This design was run with modified .lib files in place of the original ASAP7 PDK's. Gate delays, capacitances and power were changed (see the excerpt below), so these are not the results of the original ASAP7. The PDK's .lef, .gds and wire RC files are unchanged.

File: config.mk
export PLATFORM = asap7
export DESIGN_NAME = noc_router
export DESIGN_NICKNAME = d
export VERILOG_FILES = /design/src/rtl/noc_pkg.sv /design/src/rtl/noc_fifo.sv /design/src/rtl/noc_router.sv
export SDC_FILE = /design/constraint.sdc
export NUM_CORES = 1
export LEC_CHECK = 0
export BUFFER_PORTS_ARGS = -buffer_cell BUFx2_ASAP7_75t_R
export CELL_PAD_IN_SITES_DETAIL_PLACEMENT = 0
export CELL_PAD_IN_SITES_GLOBAL_PLACEMENT = 1
export CORE_MARGIN = 1
export CORE_UTILIZATION = 54
export CORNER = WC
export DETAILED_ROUTE_END_ITERATION = 12
export PLACE_DENSITY = 0.89
export SKIP_LAST_GASP = 1
export SLEW_MARGIN = 40
export SYNTH_ARGS = -nofsm -noshare
export SYNTH_HDL_FRONTEND = slang
export SYNTH_SLANG_ARGS = --single-unit
export WC_NLDM_LIB_FILES = /design/modified/asap7sc7p5t_AO_RVT_SS_nldm_211120.lib /design/modified/asap7sc7p5t_INVBUF_RVT_SS_nldm_220122.lib /design/modified/asap7sc7p5t_OA_RVT_SS_nldm_211120.lib /design/modified/asap7sc7p5t_SIMPLE_RVT_SS_nldm_211120.lib /design/modified/asap7sc7p5t_SEQ_RVT_SS_nldm_220123.lib
File: constraint.sdc
# times in ps, capacitances in fF
create_clock -name clk -period 3230 [get_ports clk]
set_input_delay 646 -clock clk [delete_from_list [all_inputs] [get_ports clk]]
set_output_delay 646 -clock clk [all_outputs]
set_load 1 [all_outputs]
File: src/rtl/noc_pkg.sv
// Shared definitions for the 3-port mesh router: flit field layout, port codes
// and the modulo-3 round-robin helper.
package noc_pkg;

  localparam int unsigned DATA_W = 16;
  localparam int unsigned NUM_PORTS = 3;

  localparam logic [1:0] PORT_E = 2'b00;
  localparam logic [1:0] PORT_W = 2'b01;
  localparam logic [1:0] PORT_L = 2'b10;
  localparam logic [1:0] PORT_INV = 2'b11;

  localparam int unsigned VALID_BIT = 0;
  localparam int unsigned DEST_LSB = 1;
  localparam int unsigned DEST_MSB = 2;
  localparam int unsigned SRC_LSB = 3;
  localparam int unsigned SRC_MSB = 4;
  localparam int unsigned PAYLOAD_LSB = 5;

  // (base + offset) mod 3, with base and offset each in 0..2
  function automatic logic [1:0] rr_add(input logic [1:0] base, input logic [1:0] offset);
    logic [2:0] sum;
    logic [2:0] wrapped;
    sum = {1'b0, base} + {1'b0, offset};
    wrapped = sum - 3'd3;
    return (sum >= 3'd3) ? wrapped[1:0] : sum[1:0];
  endfunction

endpackage

File: src/rtl/noc_fifo.sv
// Per-input flit FIFO with first-word-fall-through head and occupancy flags.
module noc_fifo #(
  parameter int unsigned DATA_W     = 16,
  parameter int unsigned FIFO_DEPTH = 4
) (
  input  logic              clk,
  input  logic              reset,
  input  logic              wr_i,
  input  logic [DATA_W-1:0] wdata_i,
  input  logic              pop_i,
  output logic [DATA_W-1:0] head_o,
  output logic              empty_o,
  output logic              full_o,
  output logic              almost_full_o
);

  localparam int unsigned PtrW = $clog2(FIFO_DEPTH);
  localparam int unsigned CntW = PtrW + 1;

  logic [DATA_W-1:0] mem_q [FIFO_DEPTH];
  logic [DATA_W-1:0] mem_d [FIFO_DEPTH];
  logic [PtrW-1:0]   wr_ptr_q, wr_ptr_d;
  logic [PtrW-1:0]   rd_ptr_q, rd_ptr_d;
  logic [CntW-1:0]   count_q, count_d;
  logic              push;
  logic              pop;

  assign full_o        = (count_q == CntW'(FIFO_DEPTH));
  assign almost_full_o = (count_q >= CntW'(FIFO_DEPTH - 1));
  assign empty_o       = (count_q == '0);
  assign head_o        = mem_q[rd_ptr_q];

  // A write while full is dropped even when a pop frees a slot on the same edge
  assign push = wr_i & ~full_o;
  assign pop  = pop_i & ~empty_o;

  always_comb begin
    mem_d    = mem_q;
    wr_ptr_d = wr_ptr_q;
    rd_ptr_d = rd_ptr_q;
    if (push) begin
      mem_d[wr_ptr_q] = wdata_i;
      wr_ptr_d        = wr_ptr_q + 1'b1;
    end
    if (pop) begin
      rd_ptr_d = rd_ptr_q + 1'b1;
    end
    count_d = count_q + CntW'(push) - CntW'(pop);
  end

  always_ff @(posedge clk or posedge reset) begin
    if (reset) begin
      mem_q    <= '{default: '0};
      wr_ptr_q <= '0;
      rd_ptr_q <= '0;
      count_q  <= '0;
    end else begin
      mem_q    <= mem_d;
      wr_ptr_q <= wr_ptr_d;
      rd_ptr_q <= rd_ptr_d;
      count_q  <= count_d;
    end
  end

endmodule

File: src/rtl/noc_router.sv
// Three-port (E, W, L) router: input FIFOs, per-output round-robin arbitration
// and registered output flits with no backpressure.
module noc_router #(
  parameter int unsigned DATA_W     = noc_pkg::DATA_W,
  parameter int unsigned FIFO_DEPTH = 4
) (
  input  logic              clk,
  input  logic              reset,
  input  logic              writeE,
  input  logic              writeW,
  input  logic              writeL,
  input  logic [DATA_W-1:0] dataInE,
  input  logic [DATA_W-1:0] dataInW,
  input  logic [DATA_W-1:0] dataInL,
  output logic [DATA_W-1:0] dataOutE,
  output logic [DATA_W-1:0] dataOutW,
  output logic [DATA_W-1:0] dataOutL,
  output logic              fullE,
  output logic              almost_fullE,
  output logic              fullW,
  output logic              almost_fullW,
  output logic              fullL,
  output logic              almost_fullL
);
  import noc_pkg::*;

  logic [NUM_PORTS-1:0] wr;
  logic [NUM_PORTS-1:0] empty;
  logic [NUM_PORTS-1:0] full;
  logic [NUM_PORTS-1:0] almost_full;
  logic [NUM_PORTS-1:0] pop;
  logic [DATA_W-1:0]    din   [NUM_PORTS];
  logic [DATA_W-1:0]    head  [NUM_PORTS];
  logic [DATA_W-1:0]    out_q [NUM_PORTS];
  logic [DATA_W-1:0]    out_d [NUM_PORTS];
  // Highest-priority input for each output
  logic [1:0]           ptr_q [NUM_PORTS];
  logic [1:0]           ptr_d [NUM_PORTS];
  logic                 granted;
  logic [1:0]           cand;

  assign wr     = {writeL, writeW, writeE};
  assign din[0] = dataInE;
  assign din[1] = dataInW;
  assign din[2] = dataInL;

  for (genvar i = 0; i < NUM_PORTS; i++) begin : g_fifo
    noc_fifo #(
      .DATA_W    (DATA_W),
      .FIFO_DEPTH(FIFO_DEPTH)
    ) u_fifo (
      .clk          (clk),
      .reset        (reset),
      .wr_i         (wr[i]),
      .wdata_i      (din[i]),
      .pop_i        (pop[i]),
      .head_o       (head[i]),
      .empty_o      (empty[i]),
      .full_o       (full[i]),
      .almost_full_o(almost_full[i])
    );
  end

  always_comb begin
    pop     = '0;
    granted = 1'b0;
    cand    = '0;
    for (int o = 0; o < NUM_PORTS; o++) begin
      out_d[o] = '0;
      ptr_d[o] = ptr_q[o];
    end
    // Heads addressed to the invalid port are discarded without touching any output
    for (int i = 0; i < NUM_PORTS; i++) begin
      if (!empty[i] && head[i][DEST_MSB:DEST_LSB] == PORT_INV) begin
        pop[i] = 1'b1;
      end
    end
    for (int o = 0; o < NUM_PORTS; o++) begin
      granted = 1'b0;
      for (int k = 0; k < NUM_PORTS; k++) begin
        cand = rr_add(ptr_q[o], 2'(k));
        if (!granted && !empty[cand] && head[cand][DEST_MSB:DEST_LSB] == 2'(o)) begin
          granted    = 1'b1;
          pop[cand]  = 1'b1;
          out_d[o]   = head[cand];
          ptr_d[o]   = rr_add(cand, 2'd1);
        end
      end
    end
  end

  always_ff @(posedge clk or posedge reset) begin
    if (reset) begin
      out_q <= '{default: '0};
      ptr_q <= '{default: PORT_E};
    end else begin
      out_q <= out_d;
      ptr_q <= ptr_d;
    end
  end

  assign dataOutE     = out_q[0];
  assign dataOutW     = out_q[1];
  assign dataOutL     = out_q[2];
  assign fullE        = full[0];
  assign almost_fullE = almost_full[0];
  assign fullW        = full[1];
  assign almost_fullW = almost_full[1];
  assign fullL        = full[2];
  assign almost_fullL = almost_full[2];

endmodule

File: asap7_excerpts/config.mk
# Some lines of asap7/config.mk
# A value set with ?= is a default, which the design's own settings replace.
export DONT_USE_CELLS          = *x1p*_ASAP7* *xp*_ASAP7*
export DONT_USE_CELLS          += SDF* ICG*
export MIN_ROUTING_LAYER       ?= M2
export MIN_CLK_ROUTING_LAYER   ?= M4
export MAX_ROUTING_LAYER       ?= M7
File: asap7_excerpts/tech.lef
# Some lines of asap7/lef/asap7_tech_1x_201209.lef
LAYER M1
  TYPE ROUTING ;
  DIRECTION VERTICAL ;
  PITCH 0.036 ;
  WIDTH 0.018 ;
END M1
LAYER M2
  TYPE ROUTING ;
  DIRECTION HORIZONTAL ;
  WIDTH 0.018 ;
  PITCH 0.045 0.036 ;
END M2
LAYER M3
  TYPE ROUTING ;
  DIRECTION VERTICAL ;
  PITCH 0.036 ;
  WIDTH 0.018 ;
END M3
LAYER M4
  TYPE ROUTING ;
  DIRECTION HORIZONTAL ;
  PITCH 0.048 ;
  WIDTH 0.024 ;
END M4
LAYER M5
  TYPE ROUTING ;
  DIRECTION VERTICAL ;
  PITCH 0.048 ;
  WIDTH 0.024 ;
END M5
LAYER M6
  TYPE ROUTING ;
  DIRECTION HORIZONTAL ;
  PITCH 0.064 ;
  WIDTH 0.032 ;
END M6
LAYER M7
  TYPE ROUTING ;
  DIRECTION VERTICAL ;
  PITCH 0.064 ;
  WIDTH 0.032 ;
  TYPE ROUTING ;
  DIRECTION VERTICAL ;
END M7
# Some lines of asap7/lef/asap7sc7p5t_28_R_1x_220121a.lef
SITE asap7sc7p5t
  CLASS CORE ;
  SIZE 0.054 BY 0.270 ;
END asap7sc7p5t
File: asap7_excerpts/setRC.tcl
# Some lines of asap7/setRC.tcl
# Resistance in kohm and capacitance in fF, per um of wire. Final timing uses extracted values instead.
set_layer_rc -layer M2 -resistance 4.62311E-02 -capacitance 1.84542E-01
set_layer_rc -layer M3 -resistance 3.63251E-02 -capacitance 1.53955E-01
set_layer_rc -layer M4 -resistance 2.03083E-02 -capacitance 1.89434E-01
set_layer_rc -layer M5 -resistance 1.93005E-02 -capacitance 1.71593E-01
set_layer_rc -layer M6 -resistance 1.18619E-02 -capacitance 1.76146E-01
set_layer_rc -layer M7 -resistance 1.25311E-02 -capacitance 1.47030E-01
set_wire_rc -signal -resistance 3.23151E-02 -capacitance 1.73323E-01
set_wire_rc -clock -resistance 5.13971E-02 -capacitance 1.44549E-01
File: asap7_excerpts/modified/cells.lib
/* modified .lib: these are not the original PDK's values */
/* An excerpt, not the whole library; the values are the modified ones that the flow read. Cells:
   for some kinds of gate, the type with the most instances after synthesis. It also covers part of
   the worst setup path after layout. Some of that path's arcs have their delay table, with only the
   index points near the path's slews and loads. Further tables are examples, with their first few
   index points only. All files have the units and conditions of the first. Other cells, attributes
   and tables are omitted. */
/* /design/modified/asap7sc7p5t_AO_RVT_SS_nldm_211120.lib (modified) */
library (asap7sc7p5t_AO_RVT_SS_nldm_211120) {
  delay_model : table_lookup;
  capacitive_load_unit (1,ff);
  leakage_power_unit : "1pW";
  time_unit : "1ps";
  voltage_unit : "1V";
  nom_voltage : 0.63;
  lu_table_template (delay_template_7x7_x1) {
    variable_1 : input_net_transition;
    variable_2 : total_output_net_capacitance;
  }
  cell (AO21x1_ASAP7_75t_R) {
    area : 0.08748;
    leakage_power () {
      value : 1100.94;
    }
    pin (Y) {
      direction : output;
      function : "(A1 * A2) + (B)";
      max_capacitance : 46.08;
      timing () {
        related_pin : "A1";
        timing_sense : positive_unate;
        timing_type : combinational;
        cell_rise (delay_template_7x7_x1) {
          index_1 ("5, 10");
          index_2 ("0.72, 1.44, 2.88");
          values ( \
            "26.2475, 31.8328, 42.1231", \
            "27.5907, 33.1793, 43.4681" \
          );
        }
      }
    }
    pin (A1) {
      direction : input;
      capacitance : 0.504216;
      rise_capacitance : 0.504216;
      fall_capacitance : 0.496919;
    }
    pin (A2) {
      direction : input;
      capacitance : 0.517687;
      rise_capacitance : 0.517454;
      fall_capacitance : 0.517687;
    }
    pin (B) {
      direction : input;
      capacitance : 0.518558;
      rise_capacitance : 0.514834;
      fall_capacitance : 0.518558;
    }
  }
}
/* /design/modified/asap7sc7p5t_INVBUF_RVT_SS_nldm_220122.lib (modified) */
library (asap7sc7p5t_INVBUF_RVT_SS_nldm_211120) {
  lu_table_template (delay_template_7x7_x1) {
    variable_1 : input_net_transition;
    variable_2 : total_output_net_capacitance;
  }
  cell (BUFx2_ASAP7_75t_R) {
    area : 0.0729;
    leakage_power () {
      value : 1357.85;
    }
    pin (Y) {
      direction : output;
      function : "A";
      max_capacitance : 92.16;
      timing () {
        related_pin : "A";
        timing_sense : positive_unate;
        timing_type : combinational;
        cell_fall (delay_template_7x7_x1) {
          index_1 ("20, 40, 80");
          index_2 ("1.44, 2.88");
          values ( \
            "27.0259, 30.8377", \
            "32.7911, 36.6093", \
            "41.8906, 45.9618" \
          );
        }
      }
    }
    pin (A) {
      direction : input;
      capacitance : 0.61793;
      rise_capacitance : 0.61793;
      fall_capacitance : 0.617777;
    }
  }
  cell (INVx1_ASAP7_75t_R) {
    area : 0.04374;
    leakage_power () {
      value : 466.724;
    }
    pin (Y) {
      direction : output;
      function : "!A";
      max_capacitance : 46.08;
      timing () {
        related_pin : "A";
        timing_sense : negative_unate;
        timing_type : combinational;
        cell_rise (delay_template_7x7_x1) {
          index_1 ("5, 10");
          index_2 ("0.72, 1.44, 2.88");
          values ( \
            "9.33987, 13.7459, 22.446", \
            "11.0032, 15.4396, 24.1496" \
          );
        }
      }
    }
    pin (A) {
      direction : input;
      capacitance : 0.596129;
      rise_capacitance : 0.596129;
      fall_capacitance : 0.595455;
    }
  }
}
/* /design/modified/asap7sc7p5t_OA_RVT_SS_nldm_211120.lib (modified) */
library (asap7sc7p5t_OA_RVT_SS_nldm_211120) {
  lu_table_template (delay_template_7x7_x1) {
    variable_1 : input_net_transition;
    variable_2 : total_output_net_capacitance;
  }
  power_lut_template (power_template_7x7_x1) {
    variable_1 : input_transition_time;
    variable_2 : total_output_net_capacitance;
  }
  cell (OA21x2_ASAP7_75t_R) {
    area : 0.10206;
    leakage_power () {
      value : 2620.46;
    }
    pin (Y) {
      direction : output;
      function : "(A1 * B) + (A2 * B)";
      max_capacitance : 92.16;
      timing () {
        related_pin : "A1";
        timing_sense : positive_unate;
        timing_type : combinational;
        cell_rise (delay_template_7x7_x1) {
          index_1 ("5, 10, 20");
          index_2 ("1.44, 2.88, 5.76");
          values ( \
            "25.6677, 30.5996, 39.2076", \
            "26.9691, 31.9078, 40.5186", \
            "29.9036, 34.8187, 43.4361" \
          );
        }
      }
      internal_power () {
        related_pin : "B";
        when : "(!A1 * A2)";
        rise_power (power_template_7x7_x1) {
          index_1 ("5, 10");
          index_2 ("1.44, 2.88");
          values ( \
            "0.0949813, 0.0991537", \
            "0.0936523, 0.0976778" \
          );
        }
      }
    }
    pin (A1) {
      direction : input;
      capacitance : 0.600216;
      rise_capacitance : 0.594747;
      fall_capacitance : 0.600216;
    }
    pin (A2) {
      direction : input;
      capacitance : 0.635221;
      rise_capacitance : 0.635221;
      fall_capacitance : 0.63431;
    }
    pin (B) {
      direction : input;
      capacitance : 0.621981;
      rise_capacitance : 0.621981;
      fall_capacitance : 0.61489;
    }
  }
}
/* /design/modified/asap7sc7p5t_SIMPLE_RVT_SS_nldm_211120.lib (modified) */
library (asap7sc7p5t_SIMPLE_RVT_SS_nldm_211120) {
  lu_table_template (delay_template_7x7_x1) {
    variable_1 : input_net_transition;
    variable_2 : total_output_net_capacitance;
  }
  power_lut_template (power_template_7x7_x1) {
    variable_1 : input_transition_time;
    variable_2 : total_output_net_capacitance;
  }
  cell (AND2x2_ASAP7_75t_R) {
    area : 0.08748;
    leakage_power () {
      value : 2506.89;
    }
    pin (Y) {
      direction : output;
      function : "(A * B)";
      max_capacitance : 92.16;
      timing () {
        related_pin : "A";
        timing_sense : positive_unate;
        timing_type : combinational;
        cell_rise (delay_template_7x7_x1) {
          index_1 ("5, 10, 20");
          index_2 ("1.44, 2.88, 5.76");
          values ( \
            "28.3316, 34.0124, 44.018", \
            "29.7593, 35.4373, 45.4499", \
            "32.3821, 38.0424, 48.0519" \
          );
        }
      }
    }
    pin (A) {
      direction : input;
      capacitance : 0.599645;
      rise_capacitance : 0.599645;
      fall_capacitance : 0.585786;
    }
    pin (B) {
      direction : input;
      capacitance : 0.65712;
      rise_capacitance : 0.65645;
      fall_capacitance : 0.65712;
    }
  }
  cell (FAx1_ASAP7_75t_R) {
    area : 0.20412;
    leakage_power () {
      value : 3736.29;
    }
    pin (CON) {
      direction : output;
      function : "(!A * !B) + (!A * !CI) + (!B * !CI)";
      max_capacitance : 46.08;
      timing () {
        related_pin : "A";
        timing_sense : negative_unate;
        timing_type : combinational;
        cell_rise (delay_template_7x7_x1) {
          index_1 ("5, 10, 20");
          index_2 ("0.72, 1.44");
          values ( \
            "21.4778, 28.3488", \
            "22.7324, 29.6244", \
            "24.9485, 31.865" \
          );
        }
      }
    }
    pin (SN) {
      direction : output;
      function : "(A * B * !CI) + (A * !B * CI) + (!A * B * CI) + (!A * !B * !CI)";
      max_capacitance : 46.08;
    }
    pin (A) {
      direction : input;
      capacitance : 2.11859;
      rise_capacitance : 2.11859;
      fall_capacitance : 2.11443;
    }
    pin (B) {
      direction : input;
      capacitance : 2.31811;
      rise_capacitance : 2.31683;
      fall_capacitance : 2.31811;
    }
    pin (CI) {
      direction : input;
      capacitance : 1.75909;
      rise_capacitance : 1.75329;
      fall_capacitance : 1.75909;
    }
  }
  cell (NAND2x1_ASAP7_75t_R) {
    area : 0.08748;
    leakage_power () {
      value : 1264.68;
    }
    pin (Y) {
      direction : output;
      function : "(!A) + (!B)";
      max_capacitance : 46.08;
      timing () {
        related_pin : "A";
        timing_sense : negative_unate;
        timing_type : combinational;
        cell_rise (delay_template_7x7_x1) {
          index_1 ("80, 160, 320");
          index_2 ("2.88, 5.76");
          values ( \
            "58.5762, 78.7151", \
            "79.6964, 107.023", \
            "109.082, 146.209" \
          );
        }
      }
      internal_power () {
        related_pin : "B";
        rise_power (power_template_7x7_x1) {
          index_1 ("5, 10, 20");
          index_2 ("0.72, 1.44, 2.88");
          values ( \
            "0.114577, 0.118161, 0.120768", \
            "0.109871, 0.114359, 0.117467", \
            "0.106217, 0.108638, 0.113169" \
          );
        }
      }
    }
    pin (A) {
      direction : input;
      capacitance : 1.05438;
      rise_capacitance : 1.05438;
      fall_capacitance : 1.01736;
    }
    pin (B) {
      direction : input;
      capacitance : 1.05387;
      rise_capacitance : 1.05376;
      fall_capacitance : 1.05387;
    }
  }
  cell (NOR2x1_ASAP7_75t_R) {
    area : 0.08748;
    leakage_power () {
      value : 865.619;
    }
    pin (Y) {
      direction : output;
      function : "(!A * !B)";
      max_capacitance : 46.08;
      timing () {
        related_pin : "B";
        timing_sense : negative_unate;
        timing_type : combinational;
        cell_fall (delay_template_7x7_x1) {
          index_1 ("80, 160, 320");
          index_2 ("0.72, 1.44");
          values ( \
            "26.4992, 33.4597", \
            "36.5168, 46.011", \
            "51.0581, 63.9398" \
          );
        }
      }
    }
    pin (A) {
      direction : input;
      capacitance : 0.940205;
      rise_capacitance : 0.913092;
      fall_capacitance : 0.940205;
    }
    pin (B) {
      direction : input;
      capacitance : 0.955654;
      rise_capacitance : 0.955654;
      fall_capacitance : 0.953931;
    }
  }
  cell (OR2x2_ASAP7_75t_R) {
    area : 0.08748;
    leakage_power () {
      value : 1781.12;
    }
    pin (Y) {
      direction : output;
      function : "(A) + (B)";
      max_capacitance : 92.16;
      timing () {
        related_pin : "A";
        timing_sense : positive_unate;
        timing_type : combinational;
        cell_rise (delay_template_7x7_x1) {
          index_1 ("5, 10, 20");
          index_2 ("1.44, 2.88, 5.76");
          values ( \
            "19.3484, 23.2841, 30.4073", \
            "20.7451, 24.6771, 31.8227", \
            "23.3916, 27.3134, 34.4418" \
          );
        }
      }
    }
    pin (A) {
      direction : input;
      capacitance : 0.473034;
      rise_capacitance : 0.464643;
      fall_capacitance : 0.473034;
    }
    pin (B) {
      direction : input;
      capacitance : 0.486821;
      rise_capacitance : 0.486821;
      fall_capacitance : 0.485815;
    }
  }
  cell (TIEHIx1_ASAP7_75t_R) {
    area : 0.04374;
    leakage_power () {
      value : 0.86896;
    }
    pin (H) {
      direction : output;
      function : "1";
    }
  }
  cell (XNOR2x2_ASAP7_75t_R) {
    area : 0.16038;
    leakage_power () {
      value : 4034.35;
    }
    pin (Y) {
      direction : output;
      function : "(A * B) + (!A * !B)";
      max_capacitance : 92.16;
      timing () {
        related_pin : "A";
        timing_sense : positive_unate;
        timing_type : combinational;
        when : "B";
        cell_rise (delay_template_7x7_x1) {
          index_1 ("5, 10, 20");
          index_2 ("1.44, 2.88");
          values ( \
            "24.8139, 29.3934", \
            "25.8437, 30.4248", \
            "27.8734, 32.446" \
          );
        }
      }
    }
    pin (A) {
      direction : input;
      capacitance : 0.965344;
      rise_capacitance : 0.964473;
      fall_capacitance : 0.965344;
    }
    pin (B) {
      direction : input;
      capacitance : 0.918906;
      rise_capacitance : 0.918906;
      fall_capacitance : 0.827803;
    }
  }
}
/* /design/modified/asap7sc7p5t_SEQ_RVT_SS_nldm_220123.lib (modified) */
library (asap7sc7p5t_SEQ_RVT_SS_nldm_220123) {
  lu_table_template (delay_template_7x7) {
    variable_1 : input_net_transition;
    variable_2 : total_output_net_capacitance;
  }
  power_lut_template (passive_power_template_7x1) {
    variable_1 : input_transition_time;
  }
  cell (DFFASRHQNx1_ASAP7_75t_R) {
    area : 0.37908;
    leakage_power () {
      value : 3523.86;
    }
    pin (QN) {
      direction : output;
      function : "IQN";
      max_capacitance : 46.08;
      timing () {
        related_pin : "CLK";
        timing_sense : non_unate;
        timing_type : rising_edge;
        cell_fall (delay_template_7x7) {
          index_1 ("10, 20, 40, 80");
          index_2 ("5.76, 11.52");
          values ( \
            "156.595, 197.145", \
            "161.173, 201.698", \
            "169.729, 210.298", \
            "183.46, 224.036" \
          );
        }
      }
    }
    pin (CLK) {
      direction : input;
      capacitance : 0.451341;
      rise_capacitance : 0.451341;
      fall_capacitance : 0.450732;
      internal_power () {
        when : "(!D * !RESETN * !SETN * !QN)";
        rise_power (passive_power_template_7x1) {
          index_1 ("5, 10");
          values ( \
            "0.191041, 0.189626" \
          );
        }
      }
    }
    pin (D) {
      direction : input;
      capacitance : 0.548923;
      rise_capacitance : 0.548923;
      fall_capacitance : 0.542561;
    }
    pin (RESETN) {
      direction : input;
      capacitance : 0.732186;
      rise_capacitance : 0.732186;
      fall_capacitance : 0.729109;
    }
    pin (SETN) {
      direction : input;
      capacitance : 1.06747;
      rise_capacitance : 1.06747;
      fall_capacitance : 1.06694;
    }
    ff (IQN,IQNN) {
      clear : "!SETN";
      clocked_on : "CLK";
      next_state : "!D";
      preset : "!RESETN";
    }
  }
}
Results with the modified .lib:
### Use of the excerpt's cells after synthesis

Cells by type:

| cell | count | area of all instances (um^2) |
|---|---|---|
| DFFASRHQNx1 | 263 | 99.698 |
| NAND2x1 | 256 | 22.395 |
| OA21x2 | 201 | 20.514 |
| INVx1 | 131 | 5.730 |
| BUFx2 | 95 | 6.926 |
| AO21x1 | 91 | 7.961 |
| OR2x2 | 50 | 4.374 |
| AND2x2 | 34 | 2.974 |
| NOR2x1 | 27 | 2.362 |
| XNOR2x2 | 15 | 2.406 |
| FAx1 | 3 | 0.612 |
| TIEHIx1 | 1 | 0.044 |
| types not in the excerpt (33) | 281 | 34.948 |
| all cells | 1448 | 210.943 |

### Cell delays on the worst setup path of the routed design

Loads are pin plus wire capacitance. Wire resistance can move a delay away from a plain table lookup.

| launch | value |
|---|---|
| kind | reg-to-output |
| clock arrival at the launching flip-flop | 124.3 ps |

Arcs:

| cell | arc | edges | wire delay to the input (ps) | input transition (ps) | load capacitance (fF) | arc delay (ps) |
|---|---|---|---|---|---|---|
| DFFASRHQNx1 | CLK to QN | rise to fall | 0.0 | 21.6 | 6.28 | 165.2 |
| NAND2x1 | A to Y | fall to rise | 0.5 | 116.4 | 3.56 | 73.5 |
| NOR2x1 | B to Y | rise to fall | 0.4 | 86.8 | 1.14 | 31.4 |
| BUFx2 | A to Y | fall to fall | 0.2 | 45.9 | 1.17 | 33.4 |

| end of the path | value |
|---|---|
| arrival | 429.1 ps |
| data required time | 2584.0 ps |
| setup slack | 2154.9 ps |

Results with the modified .lib:
==> results <==
- The clock tree skew after final layout is 12.6 ps.
- The synthesized-area fraction occupied by ao, oa, aoi and oai cells is 0.259.
- At the pin with the least slew margin, the transition time is 173 ps.
- The tool flagged a number of max-cap violations equal to 0.
- The deepest level of the CTS H-tree is 1.
- The initial utilization of the core area, before any placement, comes to 0.551.
- The via count of the first global-routing pass was roughly 13000.
- The core outline area is 383 µm².
- The worst setup path category is register to output port.
- Headroom to the max-slew limit came out at 0.458.
- By area the synthesized netlist is led by DFFASRHQNx1 (47%), NAND2x1 (11%), OA21x2 (9.7%).
- In this run the worst path has a maximum fanout of 5.
- Of the total synthesized cell area, the portion taken by AND, OR, NAND and NOR gates is 0.187.
- The fraction of registers with async set/reset is 1.00.
- Of the total power, combinational logic draws 0.576.
- The number of nets still failing antenna checks after routing is 0.
- After clock tree synthesis, the clock-pin slew on the worst setup and hold paths is 22 ps.
- The clock period could shrink to 1075 ps.
- In this run the worst hold path is classified as register to register.
- The routed layout has 14725 vias.
- The internal power is 0.244 mW.
- The largest individual stage delay along the critical path comes from the cell DFFASRHQNx1.
- Synthesis handed over a netlist of 1448 instances.
- The net count of the finished layout is 1853.
- The most used flip-flop cell after synthesis is DFFASRHQNx1.
- Measured along the y axis, the die boundary spans 21.8 µm.
- Each instance of the synthesized netlist takes up on average approximately 0.15 µm².
- The finished layout holds just under 2000 standard cells, fillers aside.
- Setup total negative slack on the finished layout was measured at 0 ps.
- The pin count of the biggest net entering global routing is 75.
- The arrival time at the worst endpoint is 429 ps.
- Dividing the detail-routed wire length by the instance count gives 2.22 µm.
- By area, the combinational part of the netlist is dominated by compound AO/OA/AOI/OAI gates.
- The top achievable clock speed is 930 MHz.
- The share of the synthesized area in the top cell type is 0.473.
- Hold timing on the final database bottoms out at a slack of 99.5 ps.
- After synthesis the netlist holds a flip-flop and latch count of around 260.
- The number of optimization iterations in the first detailed-route pass is 4.
- 0 antenna diodes ended up in the layout.
- During placement, the flow inserted port buffers numbering 102.
- The total power after layout is 0.451 mW.
- The required time of the worst setup path is between 2000 and 3000 ps.
- The sum of net half-perimeters after detailed placement is a little over 3000 µm.
- On the worst path, the slowest cell contributes a delay of between 150 and 200 ps.
- Once the clock tree was built, the resizer swapped 0 gates to a different size.
- After clock tree synthesis, the setup repair step added 0 buffers.
- Measured along the x axis, the die boundary spans about 22 µm.
- TritonCTS built the clock tree.
- The count of yosys warnings during synthesis is 1.
- Of the total power, the share spent switching nets is 0.453.
- The clock network power share is 0.094.
- The later pin in the worst-skew pair is clocked with a latency of around 130 ps.
- The number of DRC markers in iteration 0 is 403.
- Dividing total power by cell area gives a power density of 1880 nW/µm².
- Setup violations remaining at the end of the flow were counted as 0.
- The count of buffer and inverter cells on the critical path is 1.
- The number of slew-limit violations in the final report is 0.
- In this run the static leakage power is between 1500 and 2000 nW.
- Relative to the synthesized area, the layout overhead comes to 13.7%.
- The maximum VDD drop is 0.543 mV.
- The final-report hold violation count is 0.
- The number of design rule violations left after detail routing is 0.
- Including well taps, the total number of placed cells is around 1900.
- In this run the power spent charging and discharging nets is 0.204 mW.
- Setup repair after global routing left no endpoint under its margin.
- The via density per instance is 7.51.
- The final weighted congestion in routability-driven placement is 0.574.
- The run finished with clean final reports.
- The kind of start point of the critical path is a register.
- The first global-routing pass estimated between 6000 and 7000 µm of wire.
- The adder-cell share of the synthesized area is 0.00415.
- The largest area contributor in the netlist is DFFASRHQNx1.
- Of the synthesized area, sequential elements account for 0.473.
- STA classifies the critical path endpoint as an output port.
- The distinct cell type count of the synthesized netlist is 45.
- The standard-cell row count is between 70 and 80.
- The number of sinks on the clock net is 263.
- The clock passes through at most 3 buffers.
- In the finished design, the share of the clock period the worst path needs comes to 0.333.
- For this run the aggregate overflow at the end of global routing stands at 0.
- The xor and xnor fraction of the mapped netlist area is 0.0114.
- The CTS root buffer is BUFx4.
- Among all cell types in the netlist, the one instantiated most often is DFFASRHQNx1.
- The die covers 474 µm².
- For this block, the routed nets add up to 4350 µm of wire.
- The relative contribution of sequential cells to total power is 0.330.
- The number of clock buffers added by TritonCTS is 28.
- 107 I/O pins were placed.
- The number of hold buffers added after cts is 0.
- In the synthesized netlist, the cells that appear most often are DFFASRHQNx1 (263), NAND2x1 (256), OA21x2 (201), INVx1 (131), BUFx2 (95).
- The overall fraction of global-route tracks in use is 0.108.
- The largest delay contributor family on the critical path is flip-flops.
- The fraction of layout cells with a size suffix above 1 is 0.336.
- At the end of the flow the core is filled with cells to 0.626.
- Walking the worst path, the cells encountered are NAND2x1 -> NOR2x1 -> BUFx2.
- The mapped netlist covers 211 µm².
[area by class of cell]
type                       count  area [µm²]
fill                        2031         143
tie                          267        11.7
timing repair buffer         158        14.6
sequential                   263        99.7
clock inverter                16       0.802
clock buffer                  34        5.70
multi-input combinational    946        97.3
inverter                     133        5.93
tap                          144        4.20
[power by group through the flow]
stage	Clock, mW	Combinational [mW]	Sequential, mW
2_1_floorplan	0	0.223	0.146
3_3_place_gp	0	0.248	0.150
3_5_place_dp	0	0.255	0.149
4_1_cts	0.0431	0.256	0.148
5_1_grt	0.0457	0.272	0.151
6_report	0.0426	0.259	0.149
[layout by cell type, fill, tap and decap left out, types with 9 or more instances in the layout]
cell type    instances
DFFASRHQNx1        263
TIEHIx1            263
NAND2x1            256
OA21x2             201
INVx1              141
BUFx2              118
AO21x1              91
OA211x2             54
OR2x2               50
OAI21x1             38
AND2x2              34
AO222x2             33
OR3x1               30
BUFx8               30
NOR2x1              27
AO32x1              20
AND3x1              16
BUFx3               16
XNOR2x2             15
AOI21x1             15
BUFx6f              12
AND4x1               9
[registers in the layout (all words and copies together), names as in the netlist]
register                cells
g_fifo.u_fifo.rd_ptr_q      6
dataOutE                   14
g_fifo.u_fifo.mem_q       192
g_fifo.u_fifo.count_q       9
dataOutL                   15
g_fifo.u_fifo.wr_ptr_q      6
ptr_q                       6
dataOutW                   15
[cells by family after synthesis]
logic type / after synthesis
flip-flops: 263
AND/OR/NAND/NOR: 442
adder cells (fa/ha/maj): 5
buffers and inverters: 237
XOR/XNOR: 15
other: 2
AO/OA/AOI/OAI: 484
[stage by stage]
step,setup WS (ps),cell area [µm²]
floorplan,1313,223
global placement,2218,228
detailed placement,2231,231
CTS,2148,238
global route,2129,240
finish,2155,240
[worst register-to-register path: stages, from the launching register on]
cell         delay (ps)
DFFASRHQNx1         128
BUFx4                63
BUFx12f              36
NAND2x1              31
OA211x2              55
OR5x1                78
AO31x2               47
AO31x2               39
NOR3x1               53
AO21x1               70
AOI21x1              35
FAx1                 31
XNOR2x2              48
XNOR2x2              33
[worst paths after layout]
path                                                   start                          end  slack, ps  depth (start not counted)
min in group asynchronous                              reset   g_fifo[0].u_fifo.mem_q[28]        538                          2
worst max register to register  g_fifo[1].u_fifo.rd_ptr_q[1]  g_fifo[0].u_fifo.count_q[2]       2442                         13
worst min-delay path                                ptr_q[2]                     ptr_q[2]        100                          1
worst min register to register                      ptr_q[2]                     ptr_q[2]        100                          1
max in group asynchronous                              reset   g_fifo[1].u_fifo.mem_q[15]       2309                          9
worst max-delay path             g_fifo[1].u_fifo.count_q[1]                        fullW       2155                          3
[layer usage]
| layer | global-route usage | wire (µm) |
|---|---|---|
| M7 | 0 | 0 |
| M6 | 0 | 0 |
| M5 | 0.0172 | 98 |
| M4 | 0.0240 | 487 |
| M3 | 0.219 | 2160 |
| M2 | 0.269 | 1600 |
Power figures use the tool's default switching activity.
